File: src/rtl/delay_measure_ctrl.sv
// rtl/delay_measure_ctrl.sv - round-trip edge delay measurement controller with sum/min/max accumulation
module delay_measure_ctrl #(
  parameter int CNT_W       = 32,
  parameter int SYNC_STAGES = 2,
  parameter int SETTLE_CYC  = 16,
  parameter int TIMEOUT_CYC = 4096,
  parameter int INVERT      = 0
) (
  input  logic             clk,
  input  logic             rst_n,
  input  logic             start,
  input  logic [7:0]       num_trials,
  output logic             path_in,
  input  logic             path_out,
  output logic             busy,
  output logic             done,
  output logic             timeout,
  output logic             err,
  output logic [7:0]       trial_cnt,
  output logic [CNT_W-1:0] last_delay,
  output logic [CNT_W-1:0] min_delay,
  output logic [CNT_W-1:0] max_delay,
  output logic [CNT_W+7:0] delay_sum
);

  localparam logic [2:0] S_IDLE    = 3'd0;
  localparam logic [2:0] S_SETTLE  = 3'd1;
  localparam logic [2:0] S_LAUNCH  = 3'd2;
  localparam logic [2:0] S_MEASURE = 3'd3;
  localparam logic [2:0] S_RECORD  = 3'd4;
  localparam logic [2:0] S_DONE    = 3'd5;

  localparam int   SW      = $clog2(SETTLE_CYC + 1);
  localparam logic INV_BIT = (INVERT != 0);

  logic [2:0]             state;
  logic [SYNC_STAGES-1:0] sync_r;
  logic                   sync_q;
  logic                   expected;
  logic [SW-1:0]          settle_cnt;
  logic [CNT_W-1:0]       cnt;
  logic [7:0]             trials_lat;

  assign sync_q   = sync_r[SYNC_STAGES-1];
  // Level the returned signal must show once the path has caught up with path_in.
  assign expected = path_in ^ INV_BIT;
  assign busy     = (state != S_IDLE);
  assign done     = (state == S_DONE);

  // Synchronizer chain for the asynchronous path return.
  always_ff @(posedge clk or negedge rst_n) begin
    if (!rst_n) begin
      sync_r <= '0;
    end else begin
      sync_r <= {sync_r[SYNC_STAGES-2:0], path_out};
    end
  end

  // Measurement sequencer: settle, launch an edge, count until it returns, accumulate.
  always_ff @(posedge clk or negedge rst_n) begin
    if (!rst_n) begin
      state      <= S_IDLE;
      path_in    <= 1'b0;
      timeout    <= 1'b0;
      err        <= 1'b0;
      trial_cnt  <= '0;
      last_delay <= '0;
      min_delay  <= '1;
      max_delay  <= '0;
      delay_sum  <= '0;
      settle_cnt <= '0;
      cnt        <= '0;
      trials_lat <= '0;
    end else begin
      case (state)
        S_IDLE: begin
          if (start) begin
            trials_lat <= num_trials;
            trial_cnt  <= '0;
            last_delay <= '0;
            min_delay  <= '1;
            max_delay  <= '0;
            delay_sum  <= '0;
            timeout    <= 1'b0;
            err        <= 1'b0;
            settle_cnt <= '0;
            state      <= (num_trials == 8'd0) ? S_DONE : S_SETTLE;
          end
        end
        S_SETTLE: begin
          if (settle_cnt == SW'(SETTLE_CYC - 1)) begin
            settle_cnt <= '0;
            if (sync_q == expected) begin
              state <= S_LAUNCH;
            end else begin
              err   <= 1'b1;
              state <= S_DONE;
            end
          end else begin
            settle_cnt <= settle_cnt + 1'b1;
          end
        end
        S_LAUNCH: begin
          // The counter reads 1 in the first MEASURE cycle after the edge leaves.
          path_in <= ~path_in;
          cnt     <= CNT_W'(1);
          state   <= S_MEASURE;
        end
        S_MEASURE: begin
          // Detection wins over timeout when both occur on the same cycle.
          if (sync_q == expected) begin
            state <= S_RECORD;
          end else if (cnt == CNT_W'(TIMEOUT_CYC)) begin
            timeout <= 1'b1;
            state   <= S_DONE;
          end else begin
            cnt <= cnt + 1'b1;
          end
        end
        S_RECORD: begin
          last_delay <= cnt;
          delay_sum  <= delay_sum + {8'd0, cnt};
          if (cnt < min_delay) min_delay <= cnt;
          if (cnt > max_delay) max_delay <= cnt;
          trial_cnt  <= trial_cnt + 8'd1;
          state      <= (trial_cnt + 8'd1 == trials_lat) ? S_DONE : S_SETTLE;
        end
        S_DONE: begin
          state <= S_IDLE;
        end
        default: begin
          state <= S_IDLE;
        end
      endcase
    end
  end

endmodule

File: config.mk
export PLATFORM = ihp-sg13g2
export DESIGN_NAME = delay_measure_ctrl
export DESIGN_NICKNAME = d
export VERILOG_FILES = /design/src/rtl/delay_measure_ctrl.sv
export SDC_FILE = /design/constraint.sdc
export NUM_CORES = 1
export LEC_CHECK = 0
export BUFFER_PORTS_ARGS = -buffer_cell sg13g2_buf_2
export CAP_MARGIN = 20
export CORE_MARGIN = 20
export CORE_UTILIZATION = 60
export DETAILED_ROUTE_END_ITERATION = 7
export PLACE_DENSITY = 0.84
export SYNTH_ARGS = -nofsm -noshare
export SYNTH_HDL_FRONTEND = slang
export SYNTH_SLANG_ARGS = --single-unit
File: constraint.sdc
create_clock -name clk -period 5.6 [get_ports clk]
set_clock_uncertainty 0.2 [all_clocks]
set_input_delay 0.56 -clock clk [delete_from_list [all_inputs] [get_ports clk]]
set_output_delay 0.56 -clock clk [all_outputs]
set_load 0.01 [all_outputs]
==> run metrics, run 1 <==
outcome finished, violations left; failing checks fanout limit; die height 231 µm; #FFs+latches synth 197; hold_buf cts 0; global route total overflow 0; CTS tree built; largest net degree at the start of global routing 17; RR Endpoint max_delay[13]$_DFFE_PN0P_; GP Congestion 0.553; Hold Path Sink sync_r[1]$_DFF_PN0_; Clock Path Buffers 3; worst path bufs/invs 3; crit path launch type flop; TritonCTS buffer count 49; max incr delay on CP 310 ps; Chip Width 231 µm; antenna fix cells 0; fin crit share 52.4%; RSZ-0062 raised after global routing no; DR vias 11400; # port buffers 160; Min Clock Period, post-route 2930 ps; starting density of the core 61.9%; mux cell area share after synthesis 3.82%; net load switching power 1.06 mW; register share of total power 53.0%; first-pass GRT wire length just under 80000 µm; first-pass detailed-route iteration total 5; largest family of logic cells by synthesized area simple AND/OR/NAND/NOR gates; R2R Setup Slk 2670 ps; Mapped Nets 1494; Clock Latency Late Sink 380 ps; Fin Setup TNS 0 ps; hold_sp sync_r[0]$_DFF_PN0_; WL final between 40000 and 50000 µm; max-fanout violation count 1; power share of the clock group 29.2%; Post-synth top cells 197 x dfrbpq_1, 182 x o21ai_1, 138 x nand2_1; clk slew on worst S/H paths 30 ps; I/O Pins 161; Nets around 1700; total design power about 4.4 mW; synth warn 1; Hold Vio Cnt, Final 0; Max Slew Vio Count 0; synth top area cells dfrbpq_1 44%, o21ai_1 7.6%, nand2_1 4.6%; Worst VDD drop 3190 µV; Worst Path Max Fanout 8; Detail Route Antenna Nets 0; CP required between 5000 and 6000 ps; WP depth 12; Synth top area share 44.2%; Site Rows 49; min-delay worst type reg -> reg; RR Startpoint cnt[19]$_DFFE_PN0P_; most frequent cell after synthesis dfrbpq_1; Internal 3.36 mW; setup violators final 0; max_cap viols 0; PostCTS Resize Cnt 0; PwrDens 178 nW/µm²; Slew @ Worst Pin 611 ps; dominant synthesized flop cell dfrbpq_1; # DRC 0; number of post-CTS setup repair buffers 0; delay-heaviest family, CP simple AND/OR/NAND/NOR gates; cell taking the most area after synthesis dfrbpq_1; xor and xnor area share after synthesis 6.24%; area fraction in and, or, nand and nor cells after synthesis 21.5%; Sw Ratio 23.9%; hold path cells 0; final core area utilization 70.2%; leak pwr 812 nW; Avg Synthesized Cell Area 14.7 µm²; Wirelength per Cell 29.0 µm; Starting DRT DRC Count 785; post-synthesis sequential area ratio 44.2%; CP cell instances buf_1 -> buf_1 -> or2_1 -> a221oi_1 -> nand4_1 -> nor3_1 -> nand4_1 -> nand4_1 -> a21oi_1 -> o21ai_1 -> buf_1 -> mux2_1; Yosys cell types 35; Root Buffer buf_8; initial antenna violation count 0; Critical-path top delay cell buf_1; area of the core ~35000 µm²; Rel. slew slack around three quarters; cell area after synthesis about 22000 µm²; H-Tree Depth 5; clk sinks a little under 200; Synth Instances 1482; FMAX approximately 340 MHz; CP Class reg -> reg; R2R cell count 12; area grow syn2layout 13.4%; Logic pwr share 17.8%; Via-to-Cell Ratio 6.65; aggregate global-route resource usage 12.1%; compound-cell area share of the yosys netlist about 16%; die outline area 53300 µm²; Tap Cells 0; CP Capture Type flop; crit path DAT 2990 ps; hpwl dp 38500 µm; vias in the first global route 11200; share of layout cells above drive strength 1 12.8%
-- sequential cells by signal (all words and copies together) (netlist names), 5 cells and up --
name / cells
delay_sum: 40
cnt: 32
last_delay: 32
max_delay: 32
min_delay: 32
trial_cnt: 8
trials_lat: 8
settle_cnt: 5
-- power by group through the flow --
stage	clock, mW	combinational (mW)	sequential (mW)
6_report	1.29	0.785	2.34
5_1_grt	1.35	0.869	2.36
4_1_cts	1.29	0.784	2.34
3_5_place_dp	0	0.776	2.36
3_3_place_gp	0	0.756	2.35
2_1_floorplan	0	0.505	2.31
-- how the worst max path moves through the flow --
stage	startpoint	slack [ps]	end
after CTS	cnt[19]$_DFFE_PN0P_	2700	max_delay[13]$_DFFE_PN0P_
final	cnt[19]$_DFFE_PN0P_	2670	max_delay[13]$_DFFE_PN0P_
after global placement	cnt[4]$_DFFE_PN0P_	2910	min_delay[0]$_DFFE_PN1P_
after floorplan	cnt[5]$_DFFE_PN0P_	3310	cnt[31]$_DFFE_PN0P_
after detailed placement	cnt[16]$_DFFE_PN0P_	2710	max_delay[13]$_DFFE_PN0P_
after global routing	cnt[16]$_DFFE_PN0P_	2460	max_delay[13]$_DFFE_PN0P_
-- layout make-up --
type,count,area [µm²]
fill,1657,10500
inverter,136,740
timing repair buffer,303,2490
multi-input combinational,1022,10400
clock inverter,5,27.2
sequential,197,9650
clock buffer,49,1500
-- cell families (layout without fill, tap and decap cells) --
| kind of cell | after synthesis | count (layout) |
|---|---|---|
| and+or+nand+nor | 531 | 531 |
| AOI/OAI and AO/OA | 351 | 351 |
| buffers and inverters | 263 | 493 |
| DFF | 197 | 197 |
| xor gates and xnor gates | 94 | 94 |
| muxes | 46 | 46 |
-- stage by stage --
stage | worst slack [ps] | cells | hold slack [ps] | cell area (µm²)
after global placement | 2910 | 1658 | -13.7 | 23200
after global routing | 2460 | 1712 | 8.16 | 24800
after detailed placement | 2710 | 1658 | -2.08 | 23200
final | 2670 | 1712 | 3.67 | 24800
after floorplan | 3310 | 1482 | -16.4 | 21900
after CTS | 2700 | 1712 | 5.85 | 24800
-- layer usage --
metal / global-route usage, % / vias up / routed length (µm)
Metal5: 0 / - / 6
Metal4: 0.0488 / 2 / 2520
Metal3: 19.0 / 461 / 22000
Metal2: 30.4 / 5307 / 25100
Metal1: - / 5622 / -
-- cell usage in the layout, fill, tap and decap left out, drive strengths merged, types with 45 or more instances in the layout --
cell type / instances
buf: 352
a21oi: 71
xnor2: 62
dfrbpq: 197
nand2: 138
inv: 141
mux2: 46
o21ai: 182
and2: 45
nor2: 117
a22oi: 58
Note: power is estimated with default switching activity, not from simulation.
==> inputs of run 2 (changes only) <==
--- a/config.mk
+++ b/config.mk
@@ -8,9 +8,9 @@
 export BUFFER_PORTS_ARGS = -buffer_cell sg13g2_buf_2
 export CAP_MARGIN = 20
 export CORE_MARGIN = 20
-export CORE_UTILIZATION = 60
+export CORE_UTILIZATION = 53
 export DETAILED_ROUTE_END_ITERATION = 7
-export PLACE_DENSITY = 0.84
+export PLACE_DENSITY = 0.78
 export SYNTH_ARGS = -nofsm -noshare
 export SYNTH_HDL_FRONTEND = slang
 export SYNTH_SLANG_ARGS = --single-unit
==> constraint.sdc (replaced) <==
create_clock -name clk -period 2.4 [get_ports clk]
set_clock_uncertainty 0.2 [all_clocks]
set_input_delay 0.24 -clock clk [delete_from_list [all_inputs] [get_ports clk]]
set_output_delay 0.24 -clock clk [all_outputs]
set_load 0.01 [all_outputs]
==> run metrics, run 2 (synthesized netlist as in run 1, its figures left out) <==
hpwl dp 41200 µm (was 38500 µm); RR Startpoint cnt[1]$_DFFE_PN0P_ (was cnt[19]$_DFFE_PN0P_); TritonCTS buffer count 49 (unchanged); WL final 53800 µm (was 49600 µm); Rel. slew slack 82.7% (was 75.6%); Starting DRT DRC Count 850 (was 785); I/O Pins 161 (unchanged); aggregate global-route resource usage 11.6% (was 12.1%); H-Tree Depth 5 (unchanged); starting density of the core 53.8% (was 61.9%); Site Rows 53 (was 49); share of layout cells above drive strength 1 17.1% (was 12.8%); first-pass detailed-route iteration total 5 (unchanged); R2R cell count 18 (was 12); CP Class reg -> reg (unchanged); vias in the first global route 11700 (was 11200); placed instance area 24200 µm² (was 23200 µm²); DR vias 12000 (was 11400); crit path DAT 2530 ps (was 2990 ps); worst setup margin -84.3 ps (was 2670 ps); largest register by flop count delay_sum (unchanged); Min Clock Period, post-route 2480 ps (was 2930 ps); max-fanout violation count 1 (unchanged); failing checks fanout limit, setup timing (was fanout limit); FMAX 403 MHz (was 341 MHz); Tap Cells 0 (unchanged); WHS 77.8 ps (was 3.67 ps); clk sinks 197 (unchanged); leak pwr 1050 nW (was 812 nW); commonest cells after routing, fill and taps aside 228 x buf_1, 192 x buf_2, 185 x dfrbpq_1, 182 x o21ai_1, 140 x inv_1 (was 197 x dfrbpq_1, 182 x o21ai_1, 160 x buf_2, 143 x buf_1, 141 x inv_1); Wirelength per Cell 28.8 µm (was 29.0 µm); Detail Route Antenna Nets 0 (unchanged); largest net degree at the start of global routing 17 (unchanged); fin area 26600 µm² (was 24800 µm²); Setup WS pre-CTS -106 ps (was 2710 ps); antenna fix cells 0 (unchanged); setup violators final 5 (was 0); Nets 1874 (was 1721); crit path launch type flop (unchanged); Clock Latency Late Sink 380 ps (about the same); # DRC 0 (unchanged); initial antenna violation count 0 (unchanged); die outline area 59100 µm² (was 53300 µm²); min-delay worst type in -> async (was reg -> reg); area of the core 40600 µm² (was 35300 µm²); # port buffers 160 (unchanged); PwrDens 396 nW/µm² (was 178 nW/µm²); GP Congestion 0.515 (was 0.553); CP Capture Type flop (unchanged); Chip Width 243 µm (was 231 µm); Root Buffer buf_8 (unchanged); Worst Path Max Fanout 7 (was 8); die height 243 µm (was 231 µm); R2R Setup Slk -80 ps (was 2670 ps); fin crit share 104% (was 52.4%); Hold Vio Cnt, Final 0 (unchanged); RSZ-0062 raised after global routing yes (was no); global route total overflow 0 (unchanged); RR Endpoint cnt[20]$_DFFE_PN0P_ (was max_delay[13]$_DFFE_PN0P_); commonest non-fill, non-tap cell in the layout buf_1 (was dfrbpq_1); Max Slew Vio Count 0 (unchanged); Via-to-Cell Ratio 6.43 (was 6.65); Worst VDD drop 12400 µV (was 3190 µV); CP required 2440 ps (was 5650 ps); clk slew on worst S/H paths 30 ps (about the same); outcome finished, violations left (unchanged); area grow syn2layout 21.7% (was 13.4%); CTS tree built (unchanged); max_cap viols 0 (unchanged); Clock Path Buffers 3 (unchanged); Slew @ Worst Pin 434 ps (was 611 ps); max reg flops 40 (unchanged); first-pass GRT wire length 80800 µm (was 76900 µm)
run 2: changes by cell type in the layout (fill, tap and decap cells not counted), sizes merged:
cell	before	now
dlygate4sd3	0	11
buf	352	494
run 2: layout make-up:
cell class	instances	area, µm²
clock buffer	49	1500
inverter	136	742
fill	2029	14000
sequential	197	9670
clock inverter	5	27.2
timing repair buffer	456	4110
multi-input combinational	1022	10500
run 2: how the worst max path moves through the flow:
stage	startpoint	endpoint	slack (ps)
2_1_floorplan	cnt[5]$_DFFE_PN0P_	cnt[31]$_DFFE_PN0P_	110
3_3_place_gp	max_delay[19]$_DFFE_PN0P_	max_delay[9]$_DFFE_PN0P_	-80
3_5_place_dp	cnt[20]$_DFFE_PN0P_	delay_sum[33]$_DFFE_PN0P_	-110
4_1_cts	max_delay[16]$_DFFE_PN0P_	max_delay[14]$_DFFE_PN0P_	-8
5_1_grt	cnt[1]$_DFFE_PN0P_	cnt[20]$_DFFE_PN0P_	-180
6_report	cnt[1]$_DFFE_PN0P_	cnt[20]$_DFFE_PN0P_	-80
run 2: stage by stage:
stage | TNS [ps] | instances | power, mW | utilization [%]
5_1_grt | -5920 | 1865 | 10.9 | 65.5
2_1_floorplan | 0 | 1482 | 6.57 | -
3_5_place_dp | -2690 | 1754 | 7.46 | 59.5
3_3_place_gp | -2320 | 1754 | 7.38 | 59.5
6_report | -129 | 1865 | 10.5 | 65.5
4_1_cts | -25.2 | 1831 | 10.5 | 64.1
run 2: what timing repair did:
action / CTS / global route
endpoints found under the setup margin: 70 / 85
pin swaps: 17 / 55
gates resized for setup: 10 / 66
hold buffers: 11 / 0
setup buffers: 12 / 35
endpoints found under the hold margin: 12 / 0
run 2: metal layers:
metal / up-vias / GRT usage, % / wire length (µm)
Metal5: - / 0 / 67
Metal4: 7 / 0.333 / 3020
Metal3: 475 / 18.4 / 23800
Metal2: 5552 / 28.8 / 26900
Metal1: 5949 / - / -
run 2: critical path, cell delays in order (launching register included):
cell and delay, ps:
dfrbpq_2 220, and4_1 230, nand4_1 210, nor2_2 110, and4_2 210, buf_1 100, buf_1 80, buf_1 70
buf_1 80, buf_1 80, buf_1 70, buf_1 70, buf_1 80, buf_1 70, buf_1 70, buf_1 90
and2_1 130, nand3_1 100, o21ai_1 100
run 2: where the power goes:
group	total, mW	internal [mW]	switching [mW]
sequential	5.49	5.14	0.351
clock	3.04	1.99	1.05
combinational	2.00	0.848	1.15
==> inputs of run 3 (changes only) <==
--- a/config.mk
+++ b/config.mk
@@ -10,6 +10,7 @@
 export CORE_MARGIN = 20
 export CORE_UTILIZATION = 53
 export DETAILED_ROUTE_END_ITERATION = 7
+export HOLD_SLACK_MARGIN = 0.15
 export PLACE_DENSITY = 0.78
 export SYNTH_ARGS = -nofsm -noshare
 export SYNTH_HDL_FRONTEND = slang
==> run metrics, run 3 (synthesized netlist as in run 1, its figures left out) <==
DR vias 12400 (was 12000); Max Slew Vio Count 0 (unchanged); antenna fix cells 0 (unchanged); GR Util Metal2 29.9% (was 28.8%); die height 243 µm (unchanged); fin crit share 101% (was 104%); area grow syn2layout 28.2% (was 21.7%); Clock Path Buffers 3 (unchanged); clk sinks 197 (unchanged); commonest non-fill, non-tap cell in the layout buf_1 (unchanged); TritonCTS buffer count 49 (unchanged); Root Buffer buf_8 (unchanged); Nets 1960 (was 1874); hpwl dp 41200 µm (unchanged); delay-heaviest family, CP simple AND/OR/NAND/NOR gates (unchanged); CP cell instances and4_1 -> nand4_1 -> nor2_2 -> and4_2 -> buf_1 -> buf_1 -> buf_1 -> buf_1 -> buf_1 -> buf_1 -> buf_1 -> buf_1 -> buf_1 -> buf_1 -> buf_1 -> and2_1 -> nand3_1 -> o21ai_1 (unchanged); # port buffers 160 (unchanged); PwrDens 392 nW/µm² (was 396 nW/µm²); H-Tree Depth 5 (unchanged); I/O Pins 161 (unchanged); Slew @ Worst Pin 431 ps (was 434 ps); initial antenna violation count 0 (unchanged); Site Rows 53 (unchanged); CTS tree built (unchanged); cell mode on critical path buf_1 (unchanged); Worst Path Max Fanout 7 (unchanged); vias in the first global route 12100 (was 11700); final core area utilization 69.0% (was 65.5%); Worst VDD drop 11500 µV (was 12400 µV); largest register by flop count delay_sum (unchanged); max_cap viols 0 (unchanged); CP Capture Type flop (unchanged); global route total overflow 0 (unchanged); Rel. slew slack 82.8% (was 82.7%); Clock Latency Late Sink 380 ps (about the same); share of layout cells above drive strength 1 16.5% (was 17.1%); failing checks fanout limit, setup timing (unchanged); Critical-path top delay cell dfrbpq_2 (was and4_1); # DRC 0 (unchanged); setup violators final 22 (was 5); worst setup margin -22.2 ps (was -84.3 ps); Detail Route Antenna Nets 0 (unchanged); area of the core 40600 µm² (unchanged); max-fanout violation count 1 (unchanged); worst path bufs/invs 11 (unchanged); Min Clock Period, post-route 2420 ps (was 2480 ps); first-pass detailed-route iteration total 5 (unchanged); aggregate global-route resource usage 12.0% (was 11.6%); leak pwr 1000 nW (was 1050 nW); FMAX 413 MHz (was 403 MHz); GR Util Metal4 0.429% (was 0.333%); min-delay worst type reg -> reg (was in -> async); first-pass GRT wire length 83800 µm (was 80800 µm); Multi-input gate area 10600 µm² (was 10500 µm²); WL final 55700 µm (was 53800 µm); crit path launch type flop (unchanged); outcome finished, violations left (unchanged); Starting DRT DRC Count 865 (was 850); total design power 11.0 mW (was 10.5 mW); starting density of the core 53.8% (unchanged); placed instance area 24200 µm² (unchanged); Global Route Metal3 Usage 18.9% (was 18.4%); FF/Latch Area 9670 µm² (about the same); Wirelength per Cell 28.6 µm (was 28.8 µm); GRT busiest layer Metal2 (unchanged); Chip Width 243 µm (unchanged); Hold Vio Cnt, Final 0 (unchanged); fillers 1895 (was 2029); max incr delay on CP 220 ps (was 230 ps); Via-to-Cell Ratio 6.38 (was 6.43); max reg flops 40 (unchanged); die outline area 59100 µm² (unchanged); Fin Setup TNS -129 ps (about the same); clk slew on worst S/H paths 30 ps (about the same); RSZ-0062 raised after global routing yes (unchanged); CP required 2440 ps (about the same); Tap Cells 0 (unchanged); crit path DAT 2470 ps (was 2530 ps); fin area 28000 µm² (was 26600 µm²); CP Class reg -> reg (unchanged); largest net degree at the start of global routing 17 (unchanged); GP Congestion 0.515 (unchanged); commonest cells after routing, fill and taps aside 235 x buf_1, 193 x buf_2, 184 x dfrbpq_1, 182 x o21ai_1, 141 x inv_1 (was 228 x buf_1, 192 x buf_2, 185 x dfrbpq_1, 182 x o21ai_1, 140 x inv_1); WHS 148 ps (was 77.8 ps)
-- run 3: changes by cell type in the layout (fill, tap and decap cells not counted), sizes merged --
cell and delta:
dlygate4sd3 +79, buf +7
-- run 3: final cells by class --
| cell class | count | area share [%] |
|---|---|---|
| clock buffer | 49 | 5.37 |
| clock inverter | 5 | 0.0971 |
| inverter | 136 | 2.64 |
| multi-input combinational | 1022 | 37.7 |
| sequential | 197 | 34.5 |
| timing repair buffer | 542 | 19.7 |
-- run 3: path summary, 6_finish.rpt --
path                                           start                         to  slack [ps]  cells past startpoint
max reg2reg                       cnt[1]$_DFFE_PN0P_        cnt[20]$_DFFE_PN0P_         -20                     18
min reg2reg                last_delay[1]$_DFFE_PN0P_  last_delay[1]$_DFFE_PN0P_         150                      2
min in group asynchronous                      rst_n        cnt[25]$_DFFE_PN0P_         450                      3
max                               cnt[1]$_DFFE_PN0P_        cnt[20]$_DFFE_PN0P_         -20                     18
max in group asynchronous                      rst_n  min_delay[14]$_DFFE_PN1P_         950                      5
min                        last_delay[1]$_DFFE_PN0P_  last_delay[1]$_DFFE_PN0P_         150                      2
-- run 3: report_power, final --
group	switching [mW]	internal [mW]
clock network	1.06	1.99
logic	1.24	1.21
registers	0.334	5.14
total	2.63	8.34
-- run 3: repair_timing --
action / CTS / global route
cloned: 0 / 0
endpoints found under the hold margin: 107 / 0
pin swaps: 17 / 54
endpoints found under the setup margin: 70 / 85
resized for setup: 10 / 71
hold buffers: 90 / 0
setup buffers: 12 / 42
-- run 3: routing by layer --
| layer | routed length (µm) | share of wire [%] | up-vias |
|---|---|---|---|
| Metal3 | 24400 | 44 | 556 |
| Metal1 | - | - | 6121 |
| Metal4 | 3340 | 6.0 | 2 |
| Metal5 | 17 | 0.031 | - |
| Metal2 | 28000 | 50 | 5768 |
-- run 3: worst register-to-register path, delay by kind of cell (launching register included) --
kind                   cells  stage delay (ps)
AOI/OAI and AO/OA          1               90
DFF                        1              220
buffers and inverters     11              830
and+or+nand+nor            6              970
-- run 3: through the flow --
step | worst slack (ps) | std cells
after floorplan | 113 | 1482
after global placement | -84.9 | 1754
after detailed placement | -106 | 1754
after CTS | -8.14 | 1910
after global routing | -151 | 1951
final | -22.2 | 1951
